Note: the PDK is modified. The flow below ran on ASAP7 with modified .lib files, in which the cells' delays, pin capacitances and power were randomly rescaled. The results are therefore not those of the original ASAP7. The other PDK files (.lef, .gds, wire RC) are unchanged.

### src/rtl/sync_divider_nx.sv
// Unsigned restoring divider: one quotient bit per clock,
// registered quotient/remainder with a single-cycle done pulse.
module sync_divider_nx #(
  parameter int N = 4
) (
  input  logic         clk,
  input  logic         res,
  input  logic         start,
  input  logic [N-1:0] dividend,
  input  logic [N-1:0] divisor,
  output logic [N-1:0] quotient,
  output logic [N-1:0] remainder,
  output logic         busy,
  output logic         done,
  output logic         div_zero
);

  typedef enum logic {
    IDLE,
    RUN
  } state_t;

  localparam int CW = (N > 2) ? $clog2(N) : 1;
  localparam logic [CW-1:0] LAST = CW'(N - 1);

  state_t state_q, state_d;

  logic [CW-1:0] cnt_q, cnt_d;
  logic [N:0]    r_q, r_d;
  logic [N-1:0]  w_q, w_d;
  logic [N-1:0]  dv_q, dv_d;
  logic [N-1:0]  quo_q, quo_d;
  logic [N-1:0]  rem_q, rem_d;
  logic          busy_q, busy_d;
  logic          done_q, done_d;
  logic          dz_q, dz_d;

  // One restoring step; R carries an extra bit so the shifted value
  // (always < 2*D) never overflows the compare.
  logic [N:0]   shl_r;
  logic [N:0]   dv_ext;
  logic [N:0]   diff_r;
  logic         fits;
  logic [N:0]   step_r;
  logic [N-1:0] step_w;

  always_comb begin
    shl_r  = {r_q[N-1:0], w_q[N-1]};
    dv_ext = {1'b0, dv_q};
    diff_r = shl_r - dv_ext;
    fits   = (shl_r >= dv_ext);
    step_r = fits ? diff_r : shl_r;
    step_w = {w_q[N-2:0], fits};
  end

  always_comb begin
    state_d = state_q;
    cnt_d   = cnt_q;
    r_d     = r_q;
    w_d     = w_q;
    dv_d    = dv_q;
    quo_d   = quo_q;
    rem_d   = rem_q;
    busy_d  = busy_q;
    done_d  = 1'b0;
    dz_d    = dz_q;
    unique case (state_q)
      IDLE: begin
        if (start) begin
          if (divisor != '0) begin
            r_d     = '0;
            w_d     = dividend;
            dv_d    = divisor;
            cnt_d   = '0;
            busy_d  = 1'b1;
            state_d = RUN;
          end else begin
            quo_d  = '1;
            rem_d  = dividend;
            dz_d   = 1'b1;
            done_d = 1'b1;
          end
        end
      end
      RUN: begin
        r_d   = step_r;
        w_d   = step_w;
        cnt_d = cnt_q + 1'b1;
        if (cnt_q == LAST) begin
          quo_d   = step_w;
          rem_d   = step_r[N-1:0];
          dz_d    = 1'b0;
          done_d  = 1'b1;
          busy_d  = 1'b0;
          cnt_d   = '0;
          state_d = IDLE;
        end
      end
      default: state_d = IDLE;
    endcase
  end

  always_ff @(posedge clk) begin
    if (res) begin
      state_q <= IDLE;
      cnt_q   <= '0;
      r_q     <= '0;
      w_q     <= '0;
      dv_q    <= '0;
      quo_q   <= '0;
      rem_q   <= '0;
      busy_q  <= 1'b0;
      done_q  <= 1'b0;
      dz_q    <= 1'b0;
    end else begin
      state_q <= state_d;
      cnt_q   <= cnt_d;
      r_q     <= r_d;
      w_q     <= w_d;
      dv_q    <= dv_d;
      quo_q   <= quo_d;
      rem_q   <= rem_d;
      busy_q  <= busy_d;
      done_q  <= done_d;
      dz_q    <= dz_d;
    end
  end

  assign quotient  = quo_q;
  assign remainder = rem_q;
  assign busy      = busy_q;
  assign done      = done_q;
  assign div_zero  = dz_q;

endmodule

### config.mk
export PLATFORM = asap7
export DESIGN_NAME = sync_divider_nx
export DESIGN_NICKNAME = d
export VERILOG_FILES = /design/src/rtl/sync_divider_nx.sv
export SDC_FILE = /design/constraint.sdc
export NUM_CORES = 1
export LEC_CHECK = 0
export ABC_CLOCK_PERIOD_IN_PS = 800
export BC_NLDM_LIB_FILES = /design/modified/asap7sc7p5t_AO_RVT_FF_nldm_211120.lib /design/modified/asap7sc7p5t_INVBUF_RVT_FF_nldm_220122.lib /design/modified/asap7sc7p5t_OA_RVT_FF_nldm_211120.lib /design/modified/asap7sc7p5t_SIMPLE_RVT_FF_nldm_211120.lib /design/modified/asap7sc7p5t_SEQ_RVT_FF_nldm_220123.lib
export BUFFER_PORTS_ARGS = -buffer_cell BUFx2_ASAP7_75t_R
export CAP_MARGIN = 20
export CORE_MARGIN = 1
export CORE_UTILIZATION = 62
export CORNER = BC
export CTS_CLUSTER_DIAMETER = 8
export DETAILED_ROUTE_END_ITERATION = 10
export PLACE_DENSITY = 0.88
export SYNTH_ARGS = -nofsm -noshare
export SYNTH_HDL_FRONTEND = slang
export SYNTH_SLANG_ARGS = --single-unit
### constraint.sdc
# times in ps, capacitances in fF
create_clock -name clk -period 800 [get_ports clk]
set_clock_uncertainty 5 [all_clocks]
set_input_delay 160 -clock clk [delete_from_list [all_inputs] [get_ports clk]]
set_output_delay 160 -clock clk [all_outputs]
set_load 3 [all_outputs]
### asap7_excerpts/config.mk
# Some lines of asap7/config.mk
# The design's config.mk overrides what is set with ?=.
export DONT_USE_CELLS          = *x1p*_ASAP7* *xp*_ASAP7*
export DONT_USE_CELLS          += SDF* ICG*
export IO_PLACER_H             ?= M4
export IO_PLACER_V             ?= M5
export PLACE_DENSITY ?= 0.60
export MIN_ROUTING_LAYER       ?= M2
export MIN_CLK_ROUTING_LAYER   ?= M4
export MAX_ROUTING_LAYER       ?= M7
### asap7_excerpts/tech.lef
# Some lines of asap7/lef/asap7_tech_1x_201209.lef
LAYER M2
  TYPE ROUTING ;
  DIRECTION HORIZONTAL ;
  WIDTH 0.018 ;
  PITCH 0.045 0.036 ;
END M2
LAYER M3
  TYPE ROUTING ;
  DIRECTION VERTICAL ;
  PITCH 0.036 ;
  WIDTH 0.018 ;
END M3
LAYER M4
  TYPE ROUTING ;
  DIRECTION HORIZONTAL ;
  PITCH 0.048 ;
  WIDTH 0.024 ;
END M4
LAYER M5
  TYPE ROUTING ;
  DIRECTION VERTICAL ;
  PITCH 0.048 ;
  WIDTH 0.024 ;
END M5
LAYER M6
  TYPE ROUTING ;
  DIRECTION HORIZONTAL ;
  PITCH 0.064 ;
  WIDTH 0.032 ;
END M6
LAYER M7
  TYPE ROUTING ;
  DIRECTION VERTICAL ;
  PITCH 0.064 ;
  WIDTH 0.032 ;
  TYPE ROUTING ;
  DIRECTION VERTICAL ;
END M7
# Some lines of asap7/lef/asap7sc7p5t_28_R_1x_220121a.lef
SITE asap7sc7p5t
  CLASS CORE ;
  SIZE 0.054 BY 0.270 ;
END asap7sc7p5t
### asap7_excerpts/setRC.tcl
# Some lines of asap7/setRC.tcl
# kohm/um and fF/um, for estimates until the routed wires are extracted.
set_layer_rc -layer M2 -resistance 4.62311E-02 -capacitance 1.84542E-01
set_layer_rc -layer M3 -resistance 3.63251E-02 -capacitance 1.53955E-01
set_layer_rc -layer M4 -resistance 2.03083E-02 -capacitance 1.89434E-01
set_layer_rc -layer M5 -resistance 1.93005E-02 -capacitance 1.71593E-01
set_layer_rc -layer M6 -resistance 1.18619E-02 -capacitance 1.76146E-01
set_layer_rc -layer M7 -resistance 1.25311E-02 -capacitance 1.47030E-01
set_wire_rc -signal -resistance 3.23151E-02 -capacitance 1.73323E-01
set_wire_rc -clock -resistance 5.13971E-02 -capacitance 1.44549E-01
### asap7_excerpts/modified/cells.lib
/* Modified .lib (not the original ASAP7 values) */
/* An excerpt, not the whole library; the values are the modified ones that the flow read. Cells:
   for some kinds of gate, the type with the most total area after synthesis of the first run. Some
   cells of the worst setup path after layout of the first run are included. Some of that path's
   arcs have their delay table, with only the index points near the path's slews and loads. Where
   several tables fit an arc's edges, the slowest sets its delay; tables that set no delay on this
   path are left out. Further tables are examples, with their first few index points only. All files
   have the units and conditions of the first. Other cells, attributes and tables are omitted. */
/* /design/modified/asap7sc7p5t_AO_RVT_FF_nldm_211120.lib (modified) */
library (asap7sc7p5t_AO_RVT_FF_nldm_211120) {
  delay_model : table_lookup;
  capacitive_load_unit (1,ff);
  leakage_power_unit : "1pW";
  time_unit : "1ps";
  voltage_unit : "1V";
  nom_voltage : 0.77;
  lu_table_template (delay_template_7x7_x1) {
    variable_1 : input_net_transition;
    variable_2 : total_output_net_capacitance;
  }
  cell (AO21x1_ASAP7_75t_R) {
    area : 0.08748;
    pin (Y) {
      direction : output;
      function : "(A1 * A2) + (B)";
      timing () {
        related_pin : "B";
        timing_sense : positive_unate;
        timing_type : combinational;
        when : "(!A1 * A2)";
        cell_rise (delay_template_7x7_x1) {
          index_1 ("40, 80, 160, 320");
          index_2 ("1.44, 2.88, 5.76");
          values ( \
            "18.0068, 21.7693, 29.0661", \
            "21.4473, 25.2585, 32.5544", \
            "25.5781, 29.4866, 36.7868", \
            "29.9368, 34.1744, 41.6021" \
          );
        }
      }
    }
    pin (A1) {
      direction : input;
      capacitance : 0.688209;
    }
    pin (A2) {
      direction : input;
      capacitance : 0.703932;
    }
    pin (B) {
      direction : input;
      capacitance : 0.704254;
    }
  }
  cell (AOI21x1_ASAP7_75t_R) {
    area : 0.11664;
    leakage_power () {
      value : 88.0639;
    }
    pin (Y) {
      direction : output;
      function : "(!A1 * !B) + (!A2 * !B)";
    }
    pin (A1) {
      direction : input;
      capacitance : 1.37617;
    }
    pin (A2) {
      direction : input;
      capacitance : 1.20964;
    }
    pin (B) {
      direction : input;
      capacitance : 1.3782;
    }
  }
}
/* /design/modified/asap7sc7p5t_INVBUF_RVT_FF_nldm_220122.lib (modified) */
library (asap7sc7p5t_INVBUF_RVT_FF_nldm_211120) {
  lu_table_template (delay_template_7x7_x1) {
    variable_1 : input_net_transition;
    variable_2 : total_output_net_capacitance;
  }
  power_lut_template (power_template_7x7_x1) {
    variable_1 : input_transition_time;
    variable_2 : total_output_net_capacitance;
  }
  cell (BUFx6f_ASAP7_75t_R) {
    area : 0.1458;
    leakage_power () {
      value : 313.116;
    }
    pin (Y) {
      direction : output;
      function : "A";
      timing () {
        related_pin : "A";
        timing_sense : positive_unate;
        timing_type : combinational;
        cell_rise (delay_template_7x7_x1) {
          index_1 ("5, 10, 20");
          index_2 ("2.88, 5.76, 11.52");
          values ( \
            "17.2166, 19.8326, 24.3563", \
            "19.643, 22.2458, 26.7302", \
            "23.5472, 26.1802, 30.684" \
          );
        }
      }
    }
    pin (A) {
      direction : input;
      capacitance : 1.94641;
    }
  }
  cell (INVx1_ASAP7_75t_R) {
    area : 0.04374;
    leakage_power () {
      value : 35.5517;
    }
    pin (Y) {
      direction : output;
      function : "!A";
      timing () {
        related_pin : "A";
        timing_sense : negative_unate;
        timing_type : combinational;
        cell_rise (delay_template_7x7_x1) {
          index_1 ("20, 40, 80");
          index_2 ("1.44, 2.88");
          values ( \
            "13.75, 19.1284", \
            "18.3096, 25.5144", \
            "24.7403, 34.3446" \
          );
        }
      }
      internal_power () {
        related_pin : "A";
        rise_power (power_template_7x7_x1) {
          index_1 ("5, 10");
          index_2 ("0.72, 1.44, 2.88");
          values ( \
            "0.262272, 0.270115, 0.276552", \
            "0.252522, 0.257243, 0.262021" \
          );
        }
      }
    }
    pin (A) {
      direction : input;
      capacitance : 0.875156;
    }
  }
}
/* /design/modified/asap7sc7p5t_OA_RVT_FF_nldm_211120.lib (modified) */
library (asap7sc7p5t_OA_RVT_FF_nldm_211120) {
  lu_table_template (delay_template_7x7_x1) {
    variable_1 : input_net_transition;
    variable_2 : total_output_net_capacitance;
  }
  power_lut_template (power_template_7x7_x1) {
    variable_1 : input_transition_time;
    variable_2 : total_output_net_capacitance;
  }
  cell (OA21x2_ASAP7_75t_R) {
    area : 0.10206;
    pin (Y) {
      direction : output;
      function : "(A1 * B) + (A2 * B)";
      timing () {
        related_pin : "B";
        timing_sense : positive_unate;
        timing_type : combinational;
        when : "(A1 * !A2)";
        cell_rise (delay_template_7x7_x1) {
          index_1 ("20, 40");
          index_2 ("11.52, 23.04");
          values ( \
            "54.7921, 79.6462", \
            "59.6476, 84.5536" \
          );
        }
      }
    }
    pin (A1) {
      direction : input;
      capacitance : 0.791497;
    }
    pin (A2) {
      direction : input;
      capacitance : 0.830067;
    }
    pin (B) {
      direction : input;
      capacitance : 0.814491;
    }
  }
  cell (OA31x2_ASAP7_75t_R) {
    area : 0.2187;
    leakage_power () {
      value : 143.94;
    }
    pin (Y) {
      direction : output;
      function : "(A1 * B1) + (A2 * B1) + (A3 * B1)";
      internal_power () {
        related_pin : "B1";
        when : "(!A1 * !A2 * A3)";
        rise_power (power_template_7x7_x1) {
          index_1 ("5, 10, 20");
          index_2 ("1.44, 2.88");
          values ( \
            "0.248762, 0.256589", \
            "0.244673, 0.252369", \
            "0.241209, 0.246677" \
          );
        }
      }
    }
    pin (A1) {
      direction : input;
      capacitance : 1.25038;
    }
    pin (A2) {
      direction : input;
      capacitance : 1.25589;
    }
    pin (A3) {
      direction : input;
      capacitance : 1.48312;
    }
    pin (B1) {
      direction : input;
      capacitance : 0.71189;
    }
  }
}
/* /design/modified/asap7sc7p5t_SIMPLE_RVT_FF_nldm_211120.lib (modified) */
library (asap7sc7p5t_SIMPLE_RVT_FF_nldm_250407) {
  lu_table_template (delay_template_7x7) {
    variable_1 : input_net_transition;
    variable_2 : total_output_net_capacitance;
  }
  cell (AND2x2_ASAP7_75t_R) {
    area : 0.08748;
    cell_leakage_power : 88.6478;
    leakage_power () {
      value : 88.6478;
    }
    pin (Y) {
      direction : output;
      function : "(A * B)";
      timing () {
        related_pin : "A";
        timing_sense : positive_unate;
        timing_type : combinational;
        cell_rise (delay_template_7x7) {
          index_1 ("5, 10, 20");
          index_2 ("1.44, 2.88, 5.76");
          values ( \
            "14.3666, 16.8266, 21.0701", \
            "15.3255, 17.7832, 22.0211", \
            "17.0369, 19.5076, 23.758" \
          );
        }
      }
    }
    pin (A) {
      direction : input;
      capacitance : 0.797393;
    }
    pin (B) {
      direction : input;
      capacitance : 0.813586;
    }
  }
  cell (FAx1_ASAP7_75t_R) {
    area : 0.20412;
    cell_leakage_power : 175.97;
    leakage_power () {
      value : 175.97;
    }
    pin (CON) {
      direction : output;
      function : "(!A * !B) + (!A * !CI) + (!B * !CI)";
      timing () {
        related_pin : "A";
        timing_sense : negative_unate;
        timing_type : combinational;
        cell_rise (delay_template_7x7) {
          index_1 ("5, 10, 20");
          index_2 ("0.72, 1.44");
          values ( \
            "21.3501, 27.0955", \
            "23.4086, 29.1734", \
            "27.1743, 32.9387" \
          );
        }
      }
    }
    pin (SN) {
      direction : output;
      function : "(A * B * !CI) + (A * !B * CI) + (!A * B * CI) + (!A * !B * !CI)";
    }
    pin (A) {
      direction : input;
      capacitance : 2.53367;
    }
    pin (B) {
      direction : input;
      capacitance : 2.78006;
    }
    pin (CI) {
      direction : input;
      capacitance : 2.0476;
    }
  }
  cell (NAND2x1_ASAP7_75t_R) {
    area : 0.08748;
    cell_leakage_power : 73.753;
    leakage_power () {
      value : 73.753;
    }
    pin (Y) {
      direction : output;
      function : "(!A) + (!B)";
      timing () {
        related_pin : "A";
        timing_sense : negative_unate;
        timing_type : combinational;
        cell_rise (delay_template_7x7) {
          index_1 ("5, 10");
          index_2 ("0.72, 1.44, 2.88");
          values ( \
            "10.9345, 13.7577, 19.2455", \
            "13.2455, 16.0856, 21.6108" \
          );
        }
      }
    }
    pin (A) {
      direction : input;
      capacitance : 1.24083;
    }
    pin (B) {
      direction : input;
      capacitance : 1.24263;
    }
  }
  cell (NOR3x1_ASAP7_75t_R) {
    area : 0.16038;
    cell_leakage_power : 48.0018;
    leakage_power () {
      value : 48.0018;
    }
    pin (Y) {
      direction : output;
      function : "(!A * !B * !C)";
    }
    pin (A) {
      direction : input;
      capacitance : 1.67922;
    }
    pin (B) {
      direction : input;
      capacitance : 1.63389;
    }
    pin (C) {
      direction : input;
      capacitance : 1.58792;
    }
  }
  cell (NOR3x2_ASAP7_75t_R) {
    area : 0.2916;
    pin (Y) {
      direction : output;
      function : "(!A * !B * !C)";
      timing () {
        related_pin : "A";
        timing_sense : negative_unate;
        timing_type : combinational;
        cell_fall (delay_template_7x7) {
          index_1 ("160, 320");
          index_2 ("5.76, 11.52, 23.04");
          values ( \
            "40.9013, 57.285, 82.9189", \
            "54.5074, 75.7042, 109.22" \
          );
        }
      }
    }
    pin (A) {
      direction : input;
      capacitance : 3.39355;
    }
    pin (B) {
      direction : input;
      capacitance : 3.31746;
    }
    pin (C) {
      direction : input;
      capacitance : 3.0793;
    }
  }
  cell (OR2x2_ASAP7_75t_R) {
    area : 0.08748;
    cell_leakage_power : 87.5752;
    leakage_power () {
      value : 87.5752;
    }
    pin (Y) {
      direction : output;
      function : "(A) + (B)";
      timing () {
        related_pin : "A";
        timing_sense : positive_unate;
        timing_type : combinational;
        cell_rise (delay_template_7x7) {
          index_1 ("5, 10, 20");
          index_2 ("1.44, 2.88");
          values ( \
            "20.14, 23.461", \
            "22.3406, 25.653", \
            "26.4881, 29.8004" \
          );
        }
      }
    }
    pin (A) {
      direction : input;
      capacitance : 0.711908;
    }
    pin (B) {
      direction : input;
      capacitance : 0.709332;
    }
  }
  cell (XNOR2x2_ASAP7_75t_R) {
    area : 0.16038;
    cell_leakage_power : 157.452;
    leakage_power () {
      value : 157.452;
    }
    pin (Y) {
      direction : output;
      function : "(A * B) + (!A * !B)";
      timing () {
        related_pin : "A";
        timing_sense : non_unate;
        timing_type : combinational;
        cell_rise (delay_template_7x7) {
          index_1 ("5, 10");
          index_2 ("1.44, 2.88, 5.76");
          values ( \
            "23.6382, 26.2231, 30.8638", \
            "24.9554, 27.5464, 32.1824" \
          );
        }
      }
    }
    pin (A) {
      direction : input;
      capacitance : 1.14717;
    }
    pin (B) {
      direction : input;
      capacitance : 1.0752;
    }
  }
}
/* /design/modified/asap7sc7p5t_SEQ_RVT_FF_nldm_220123.lib (modified) */
library (asap7sc7p5t_SEQ_RVT_FF_nldm_220123) {
  lu_table_template (delay_template_7x7) {
    variable_1 : input_net_transition;
    variable_2 : total_output_net_capacitance;
  }
  power_lut_template (passive_power_template_7x1) {
    variable_1 : input_transition_time;
  }
  cell (DFFHQNx1_ASAP7_75t_R) {
    area : 0.2916;
    leakage_power () {
      value : 201.935;
    }
    pin (QN) {
      direction : output;
      function : "IQN";
      timing () {
        related_pin : "CLK";
        timing_sense : non_unate;
        timing_type : rising_edge;
        cell_rise (delay_template_7x7) {
          index_1 ("20, 40, 80, 160");
          index_2 ("5.76, 11.52, 23.04");
          values ( \
            "73.0833, 93.987, 133.817", \
            "77.942, 98.8454, 138.681", \
            "84.2643, 105.154, 145.005", \
            "92.4787, 113.388, 153.24" \
          );
        }
      }
    }
    pin (CLK) {
      direction : input;
      capacitance : 0.741254;
      internal_power () {
        when : "(!D * !QN)";
        fall_power (passive_power_template_7x1) {
          index_1 ("5, 10");
          values ( \
            "1.00731, 0.999183" \
          );
        }
      }
    }
    pin (D) {
      direction : input;
      capacitance : 0.882317;
    }
    ff (IQN,IQNN) {
      clocked_on : "CLK";
      next_state : "!D";
    }
  }
}
The following results are with the modified .lib, not the original.
== Cells and area after synthesis of the first run, for the excerpt's cell types ==
Instances and area
  DFFHQNx1: number 26, area of all instances 7.582 um^2
  OA31x2: number 8, area of all instances 1.750 um^2
  INVx1: number 23, area of all instances 1.006 um^2
  AND2x2: number 11, area of all instances 0.962 um^2
  AOI21x1: number 8, area of all instances 0.933 um^2
  AO21x1: number 9, area of all instances 0.787 um^2
  OA21x2: number 7, area of all instances 0.714 um^2
  NAND2x1: number 6, area of all instances 0.525 um^2
  NOR3x1: number 2, area of all instances 0.321 um^2
  BUFx6f: number 2, area of all instances 0.292 um^2
  NOR3x2: number 1, area of all instances 0.292 um^2
  OR2x2: number 3, area of all instances 0.262 um^2
  FAx1: number 1, area of all instances 0.204 um^2
  XNOR2x2: number 1, area of all instances 0.160 um^2
  types not in the excerpt (24): number 52, area of all instances 5.934 um^2
  total: number 160, area of all instances 21.724 um^2

== Worst setup path after layout of the first run, arc by arc ==
Loads are pin plus wire capacitance. Wire resistance can move a delay away from a plain table lookup.
Start of the path
  kind: reg2reg
  launch clock arrival: 66.5 ps
Arc by arc
  DFFHQNx1: timing arc CLK to QN, transitions rise to rise, input wire delay 0.0 ps, input transition 60.3 ps, load capacitance 22.27 fF, cell delay 137.9 ps
  NOR3x2: timing arc A to Y, transitions rise to fall, input wire delay 2.2 ps, input transition 187.5 ps, load capacitance 7.58 fF, cell delay 48.4 ps
  INVx1: timing arc A to Y, transitions fall to rise, input wire delay 0.5 ps, input transition 61.4 ps, load capacitance 1.83 fF, cell delay 24.0 ps
  OA21x2: timing arc B to Y, transitions rise to rise, input wire delay 0.1 ps, input transition 29.8 ps, load capacitance 14.89 fF, cell delay 63.4 ps
  AO21x1: timing arc B to Y, transitions rise to rise, input wire delay 2.1 ps, input transition 82.8 ps, load capacitance 1.74 fF, cell delay 22.3 ps
  OA31x2: timing arc A3 to Y, transitions rise to rise, input wire delay 0.2 ps, input transition 15.5 ps, load capacitance 1.00 fF, cell delay 33.0 ps
End of the path
  arrival time: 400.7 ps
  data required time: 849.0 ps
  slack: 448.3 ps

The following results are with the modified .lib, not the original.
==> results of run 1 <==
==> critical path: stages (launching register included) <==
cell and delay (ps):
DFFHQNx1 138, NOR3x2 48, INVx1 24, OA21x2 63, AO21x1 22, OA31x2 33
==> placed cells by master, fill, tap and decap left out, types with 2 or more instances in the layout <==
cell type  synthesis  routed
OR2x2              3       3
AO32x1             3       3
AND4x1             2       2
OA21x2             7       7
NOR3x1             2       2
DFFHQNx1          26      26
NOR2x1             3       3
AOI211x1           4       4
INVx1             23      23
AND2x2            11      11
AO221x1            3       3
INVx4              2       2
BUFx2              3      24
AND3x1             7       7
INVx2              2       2
AOI21x1            8       8
OAI21x1            2       2
OA31x2             8       8
NAND2x1            6       6
AO21x1             9       9
OA211x2            8       8
==> metal layers <==
metal  global-route usage (%)  vias to the layer above  part of all wire [%]
M6                          0                        0                     0
M1                          -                      587                     -
M4                       2.69                       10                   9.6
M2                       14.9                      775                    36
M7                          0                        -                     0
M3                       16.1                       73                    51
M5                       3.07                        0                   3.1
==> report_power, final <==
part / switching [mW] / internal (mW) / total (mW) / leakage, nW
clock network: 0.0190 / 0.00474 / 0.0237 / 0.157
registers: 0.00444 / 0.0728 / 0.0772 / 5.68
logic: 0.0126 / 0.0121 / 0.0246 / 10.2
total: 0.0360 / 0.0896 / 0.126 / 16.1
==> flip-flops by register name, indices dropped and copies added, names as in the netlist <==
| signal | count |
|---|---|
| state_q | 1 |
| r_q | 4 |
| remainder | 4 |
| done | 1 |
| quotient | 4 |
| dv_q | 4 |
| cnt_q | 2 |
| w_q | 4 |
| busy | 1 |
| div_zero | 1 |
==> area by class of cell <==
class	count	area (µm²)
clock buffer	3	0.219
multi-input combinational	99	12.0
timing repair buffer	21	1.53
fill	176	9.49
tap	42	1.22
inverter	27	1.30
sequential	26	7.58
==> cell families (layout without fill, tap and decap cells) <==
group                    after synthesis  in the layout
AND/OR/NAND/NOR                       40             40
XOR/XNOR                               2              2
AO/OA/AOI/OAI                         56             56
flip-flops                            26             26
adder cells (fa/ha/maj)                1              1
buffers and inverters                 35             51
==> worst paths after layout <==
path / slack [ps] / endpoint / depth (start not counted)
max reg2reg: 448 / remainder[1] / 5
max: 448 / remainder[1] / 5
min reg2reg: 48 / w_q[1] / 1
min: 48 / w_q[1] / 1
==> metrics.txt, run 1 <==
DRC 0; Pre-Repair DR Iteration Count 4; Fmax 2840 MHz; Compound-Gate Fraction of Synth Area 34.3%; CP startpoint state_q; DR WL/cell 1.62 µm; I/O Pins 22; TritonCTS clock tree built; most frequent cell after synthesis DFFHQNx1; Worst Setup Path Type reg -> reg; type of the most critical hold path reg -> reg; Mapped Cells 160; Syn. warnings 1; commonest cells in the netlist DFFHQNx1, INVx1, AND2x2, AO21x1; crit start category register; Inserted Diodes 0; Rel. slew slack around 41%; P per Cell Area 5260 mW/mm²; Slew Limit Fails 0; Die ar. roughly 63 µm²; setup_tns 0 ps; Routed Wire Length 354 µm; Worst-path clk slew 60 ps; Tcrit/Tclk final 44.0%; synthesized flop and latch total 26; min Tclk post-route ~350 ps; Total GRT Usage 7.54%; Initial Util 65.1%; crit end category register; Synth area leader DFFHQNx1; CTS Buf Count 3; Congestion Overflow GR 0; Lkg Pwr 16.1 nW; worst hold start w_q[1]; RR Startpoint state_q; num rows 21; routed vias 1445; Synth Area per Inst 0.136 µm²; Post-synth top flop DFFHQNx1; xor-xnor portion of the synthesized cell area between 1 and 1.5%; Placed Instance Area 23.7 µm²; hold buffer count at CTS 0; total core area 33.4 µm²; Synth cell types 38; RSZ-0062 raised after global routing false; M3 WL 179 µm; combinational family with the most area after synthesis compound AO/OA/AOI/OAI gates; Vias/cell 6.63; Initial DRC Count 47; max cap viols 0; hold_ws 48.0 ps; vias in the first global route 1374; top cells by area, synth DFFHQNx1, OA31x2, INVx1, AND2x2, AOI21x1; Final Instance Count excl. Fillers about 220; adder-cell share of the synthesized area less than 1%; run status complete, no violations; Mapped Nets ~170; area growth from synthesis to final layout 9.93%; share of the synthesized area in the top cell type between 30% and 40%; Final Hold Fails 0; root buf cell BUFx2; WL M4 34 µm; cell area after layout 23.9 µm²; required time at the worst-slack endpoint 849 ps; Arr. time, crit path 401 ps; CTS Buffer Depth 2; Worst-Margin Slew 188 ps; first-pass GRT wire length a little under 600 µm; peak supply drop 2750 µV; worst-path fanout max 18; DIE HEIGHT 7.92 µm; share of cells above drive strength 1 about 41%; Core Util, Final 71.6%; nets@finish 190; largest net degree at the start of global routing 19; Setup-failing EPs final 0; Overall Power roughly 0.13 mW; post-route setup slack between 400 and 500 ps; post-route ant nets 0; post-CTS sizing 0; worst skew pair latency about 67 ps; synthesized area 21.7 µm²; dpl ws approximately 410 ps; detailed placement HPWL 284 µm; post-synthesis sequential area ratio 34.9%; postcts setup bufs 0; Die Width 7.92 µm; post-synthesis simple-gate area fraction 18.7%; Cells after DPL 215; DRT M2 WL 129 µm; # port buffers 21; clock sinks 26; number of H-tree levels 1; Final GP Congestion 0.502; Synth async-reset ratio 0%
(Power assumes the default switching activity.)
==> run 2: changes to the inputs <==
ABC_AREA = 1   (was default)
ABC_CLOCK_PERIOD_IN_PS = 360   (was 800)
CORE_UTILIZATION = 56   (was 62)
PLACE_DENSITY = 0.82   (was 0.88)
clock period = 360 ps   (was 800 ps; I/O delays follow)
The following results are with the modified .lib, not the original.
==> run 2 against run 1 <==
Combinational power grew to 2.7 times the previous value. Critical endpoint is now quotient[0]. Sequential power is 120% higher. Flip-flop and latch count unchanged. Hold slack lost 38 ps.
==> metrics.txt, run 2 <==
most frequent cells in the layout INVx1, DFFHQNx1, BUFx2 (was DFFHQNx1, BUFx2, INVx1); area growth from synthesis to final layout 13.4% (was 9.93%); Die Width 7.84 µm (was 7.92 µm); Overall Power 0.302 mW (was 0.126 mW); Slew Limit Fails 0 (unchanged); share of the synthesized area in the top cell type 39.6% (was 34.9%); Initial DRC Count 14 (was 47); min Tclk post-route 261 ps (was 352 ps); synthesized flop and latch total 26 (unchanged); setup_tns 0 ps (unchanged); Cells after DPL 205 (was 215); share of cells above drive strength 1 28.7% (was 41.5%); hold_ws 9.58 ps (was 48.0 ps); CTS Buf Count 3 (unchanged); Die ar. 61.5 µm² (was 62.7 µm²); num rows 21 (unchanged); crit start category register (unchanged); Final Hold Fails 0 (unchanged); worst-path fanout max 13 (was 18); hold buffer count at CTS 0 (unchanged); Mapped Nets 158 (was 172); peak supply drop 6570 µV (was 2750 µV); commonest cells in the netlist INVx1, DFFHQNx1, AOI21x1, AO21x1 (was DFFHQNx1, INVx1, AND2x2, AO21x1); largest net degree at the start of global routing 23 (was 19); Arr. time, crit path 312 ps (was 401 ps); Filler Cell Count 187 (was 176); clock sinks 26 (unchanged); # port buffers 21 (unchanged); RSZ-0062 raised after global routing false (unchanged); worst skew pair latency 70 ps (was 67 ps); routed vias 1216 (was 1445); type of the most critical hold path in -> reg (was reg -> reg); Tcrit/Tclk final 72.6% (was 44.0%); Synth async-reset ratio 0% (unchanged); Setup-failing EPs final 0 (unchanged); Synth area leader DFFHQNx1 (unchanged); most common cell after layout, fill and taps aside INVx1 (was DFFHQNx1); Mapped Cells 146 (was 160); Synth Area per Inst 0.131 µm² (was 0.136 µm²); Final Instance Count excl. Fillers 209 (was 218); vias in the first global route 1261 (was 1374); CP Cell Sequence INVx4 -> AND3x2 -> AO21x2 -> INVx8 -> AO21x1 -> AOI21x1 (was NOR3x2 -> INVx1 -> OA21x2 -> AO21x1 -> OA31x2); Final GP Congestion 0.472 (was 0.502); TritonCTS clock tree built (unchanged); nets@finish 180 (was 190); CTS Buffer Depth 2 (unchanged); synthesized area 19.1 µm² (was 21.7 µm²); Slowest-stage cell, CP DFFHQNx1 (unchanged); number of H-tree levels 1 (unchanged); crit end category register (unchanged); run status complete, no violations (unchanged); Lkg Pwr 14.4 nW (was 16.1 nW); I/O Pins 22 (unchanged); register area 7.58 µm² (unchanged); Rel. slew slack 63.4% (was 41.4%); post-synthesis sequential area ratio 39.6% (was 34.9%); postcts setup bufs 0 (unchanged); DIE HEIGHT 7.84 µm (was 7.92 µm); total core area 32.8 µm² (was 33.4 µm²); Initial Util 58.4% (was 65.1%); Vias/cell 5.82 (was 6.63); P per Cell Area 13900 mW/mm² (was 5260 mW/mm²); DRC 0 (unchanged); Synth cell types 26 (was 38); detailed placement HPWL 234 µm (was 284 µm); top cells by area, synth DFFHQNx1, AOI21x1, INVx1, AO21x1, AOI22x1 (was DFFHQNx1, OA31x2, INVx1, AND2x2, AOI21x1); Congestion Overflow GR 0 (unchanged); first-pass GRT wire length 506 µm (was 581 µm); Worst-path clk slew 67 ps (was 60 ps); max cap viols 0 (unchanged); post-route setup slack 98.6 ps (was 448 ps); Routed Wire Length 292 µm (was 354 µm); root buf cell BUFx2 (unchanged); Worst Setup Path Type reg -> reg (unchanged); most frequent cell after synthesis INVx1 (was DFFHQNx1); Pre-Repair DR Iteration Count 2 (was 4); required time at the worst-slack endpoint 411 ps (was 849 ps); delay of the slowest cell on the worst path 96 ps (was 138 ps); multi-input logic area 9.37 µm² (was 12.0 µm²); dpl ws 108 ps (was 415 ps); Inserted Diodes 0 (unchanged); Post-synth top flop DFFHQNx1 (unchanged); Total GRT Usage 6.47% (was 7.54%); Worst-Margin Slew 117 ps (was 188 ps); post-route ant nets 0 (unchanged); post-CTS sizing 0 (unchanged); DR WL/cell 1.40 µm (was 1.62 µm); Syn. warnings 1 (unchanged); Fmax 3820 MHz (was 2840 MHz)
-- run 2: cell types whose count changed in the layout (fill, tap and decap cells not counted), moves of 5 or more --
cell / before / now
AND2x2: 11 / 5
AOI22x1: 1 / 6
INVx1: 23 / 33
OA31x2: 8 / 0
OA211x2: 8 / 0
AOI21x1: 8 / 18
AO21x1: 9 / 15
-- run 2: metal layers --
| layer | up-vias | routed length (µm) | GRT usage, % |
|---|---|---|---|
| M4 | 14 | 26 | 2.92 |
| M3 | 49 | 146 | 13.7 |
| M6 | 0 | 0 | 0 |
| M1 | 517 | - | - |
| M7 | - | 0 | 0 |
| M5 | 0 | 8 | 2.02 |
| M2 | 636 | 111 | 13.0 |
-- run 2: path summary, 6_finish.rpt --
path | start | endpoint | slack [ps] | cells after the start
max | state_q | quotient[0] | 99 | 6
min | dividend[0] | w_q[0] | 10 | 3
max reg2reg | state_q | quotient[0] | 99 | 6
min reg2reg | quotient[3] | quotient[3] | 47 | 1
-- run 2: cells by family (layout without fill, tap and decap cells) --
family	after synthesis	count (layout)	share of synthesized area, %
AOI/OAI and AO/OA	54	54	33.6
buffers and inverters	39	60	11.4
DFF	26	26	39.6
and+or+nand+nor	21	21	10.1
xor gates and xnor gates	5	5	4.19
adders and majority gates	1	1	1.07
-- run 2: power by group --
group          total (mW)  leakage (nW)  switching [mW]  internal (mW)
sequential          0.173          5.67         0.00802          0.165
clock              0.0629         0.228          0.0473         0.0156
combinational      0.0662          8.48          0.0340         0.0322
total               0.302          14.4          0.0893          0.213
-- run 2: critical path, delay by kind of cell, from the launching register on --
kind            cells  cell delay, ps
buf+inv             2              50
simple gates        1              30
flops               1              96
compound gates      3              60
-- run 2: area by class of cell --
class / count / area share, %
clock buffer: 3 / 1.01
clock inverter: 1 / 0.403
inverter: 35 / 7.73
multi-input combinational: 81 / 43.2
sequential: 26 / 34.9
tap: 42 / 5.65
timing repair buffer: 21 / 7.06
-- run 2: through the flow --
stage	utilization, %	instance area (µm²)
after floorplan	-	19.1
after global placement	65.3	21.4
after detailed placement	65.3	21.4
after CTS	66.2	21.7
after global routing	66.2	21.7
final	66.2	21.7
==> run 3: changes to the inputs <==
ABC_CLOCK_PERIOD_IN_PS = 250   (was 360)
clock period = 250 ps   (was 360 ps; I/O delays follow)
The following results are with the modified .lib, not the original.
==> run 3 against run 2 <==
Critical path type unchanged. Hold slack worse by 0.57 ps. Sequential power is 43% higher. Maximum frequency is 8.5% higher. Routed wire length is 4.5% higher. Clock-buffer cell count stayed put. Non-clock buffer count is 17 higher. Sequential share of layout area is 1.9 points lower. Clock power is 43% higher. Core utilization is 4.0 points higher.
==> metrics.txt, run 3 (synthesis results as in run 2) <==
run status complete, no violations (unchanged); M3 WL 157 µm (was 146 µm); Die Width 7.84 µm (unchanged); DR WL/cell 1.35 µm (was 1.40 µm); Core Util, Final 70.2% (was 66.2%); root buf cell BUFx2 (unchanged); hold path cells 4 (was 3); DRC 0 (unchanged); Overall Power 0.441 mW (was 0.302 mW); detailed placement HPWL 239 µm (was 234 µm); CTS Buffer Depth 2 (unchanged); Worst-path clk slew 68 ps (was 67 ps); Slew Limit Fails 0 (unchanged); worst hold start dividend[0] (unchanged); Tcrit/Tclk final 96.4% (was 72.6%); Worst-Margin Slew 69.4 ps (was 117 ps); most common cell after layout, fill and taps aside BUFx2 (was INVx1); Congestion Overflow GR 0 (unchanged); CTS Buf Count 3 (unchanged); Final GP Congestion 0.477 (was 0.472); crit end category register (unchanged); required time at the worst-slack endpoint 299 ps (was 411 ps); P per Cell Area 19200 mW/mm² (was 13900 mW/mm²); RR Startpoint w_q[3] (was state_q); Fmax 4150 MHz (was 3820 MHz); Routed Wire Length 305 µm (was 292 µm); vias in the first global route 1272 (was 1261); cell area after layout 23.0 µm² (was 21.7 µm²); # port buffers 21 (unchanged); crit start category register (unchanged); FF-to-FF End r_q[1] (was quotient[0]); Total GRT Usage 6.76% (was 6.47%); type of the most critical hold path in -> reg (unchanged); Arr. time, crit path 290 ps (was 312 ps); Max Used Layer M5 (unchanged); number of H-tree levels 1 (unchanged); reg2reg path depth 5 (was 6); clock sinks 26 (unchanged); Lkg Pwr 15.5 nW (was 14.4 nW); Setup-failing EPs final 0 (unchanged); total core area 32.8 µm² (unchanged); CP startpoint w_q[3] (was state_q); routed vias 1284 (was 1216); Initial Util 58.4% (unchanged); post-route setup slack 8.98 ps (was 98.6 ps); WL M4 20 µm (was 26 µm); flop2flop setup slack 9 ps (was 99 ps); Vias/cell 5.68 (was 5.82); peak supply drop 10400 µV (was 6570 µV); min Tclk post-route 241 ps (was 261 ps); largest net degree at the start of global routing 17 (was 23); first-pass GRT wire length 540 µm (was 506 µm); I/O Pins 22 (unchanged); area growth from synthesis to final layout 20.3% (was 13.4%); dpl ws 16.9 ps (was 108 ps); Initial DRC Count 28 (was 14); Final Hold Fails 0 (unchanged); share of cells above drive strength 1 35.9% (was 28.7%); RSZ-0062 raised after global routing false (unchanged); Worst Setup Path Type reg -> reg (unchanged); nets@finish 197 (was 180); post-route ant nets 0 (unchanged); setup_tns 0 ps (unchanged); Placed Instance Area 21.7 µm² (was 21.4 µm²); Inserted Diodes 0 (unchanged); Die ar. 61.5 µm² (unchanged); worst skew pair latency 69 ps (was 70 ps); DIE HEIGHT 7.84 µm (unchanged); Rel. slew slack 78.3% (was 63.4%); num rows 21 (unchanged); DRT M2 WL 117 µm (was 111 µm); TritonCTS clock tree built (unchanged); most frequent cells in the layout BUFx2, INVx1, DFFHQNx1 (was INVx1, DFFHQNx1, BUFx2); Pre-Repair DR Iteration Count 2 (unchanged); Hold Path End w_q[0] (unchanged); worst-path fanout max 5 (was 13); max cap viols 0 (unchanged)
==> run 3: changes by cell type in the layout (fill, tap and decap cells not counted), sizes merged <==
cell,before,now
BUF,24,41
==> run 3: where the power goes <==
group	switching (mW)	internal [mW]	leakage, nW
Sequential	0.0105	0.238	5.72
Combinational	0.0521	0.0509	9.56
Clock	0.0676	0.0223	0.228
Total	0.130	0.311	15.5
==> run 3: how the worst max path moves through the flow <==
stage,end,cells after the start
floorplan,remainder[2],7
global placement,remainder[1],5
detailed placement,remainder[1],5
CTS,r_q[1],5
global route,r_q[1],5
finish,r_q[1],5
==> run 3: area by class of cell <==
cell class | instances | area (µm²)
clock buffers | 3 | 0.219
clock inverters | 1 | 0.0875
repair buffers | 38 | 2.83
flip-flops and latches | 26 | 7.60
fillers | 152 | 9.75
inverters | 35 | 1.68
well taps | 42 | 1.22
multi-input cells | 81 | 9.37
==> run 3: through the flow <==
step / std cells / hold slack, ps
after floorplan: 146 / 45.1
after global placement: 209 / 46.5
after detailed placement: 209 / 47.1
after CTS: 225 / 1.97
after global routing: 226 / 7.56
final: 226 / 9.02
==> run 3: repair_timing <==
action | CTS | global route
setup buffers | 0 | 0
endpoints found under the setup margin | 0 | 2
gates resized for setup | 0 | 1
hold buffers | 12 | 1
hold endpoints to repair | 9 | 1
==> run 3: metal layers <==
layer | vias to the layer above | global-route usage, %
M7 | - | 0
M6 | 0 | 0
M5 | 0 | 1.73
M4 | 12 | 2.15
M3 | 53 | 14.6
M2 | 668 | 14.4
M1 | 551 | -
==> run 3: worst max-delay path, stage by stage (launching register included) <==
cell and delay [ps]:
DFFHQNx2 83, NAND2x1 32, FAx1 59, INVx1 20, AOI22x1 15, AOI21x1 12
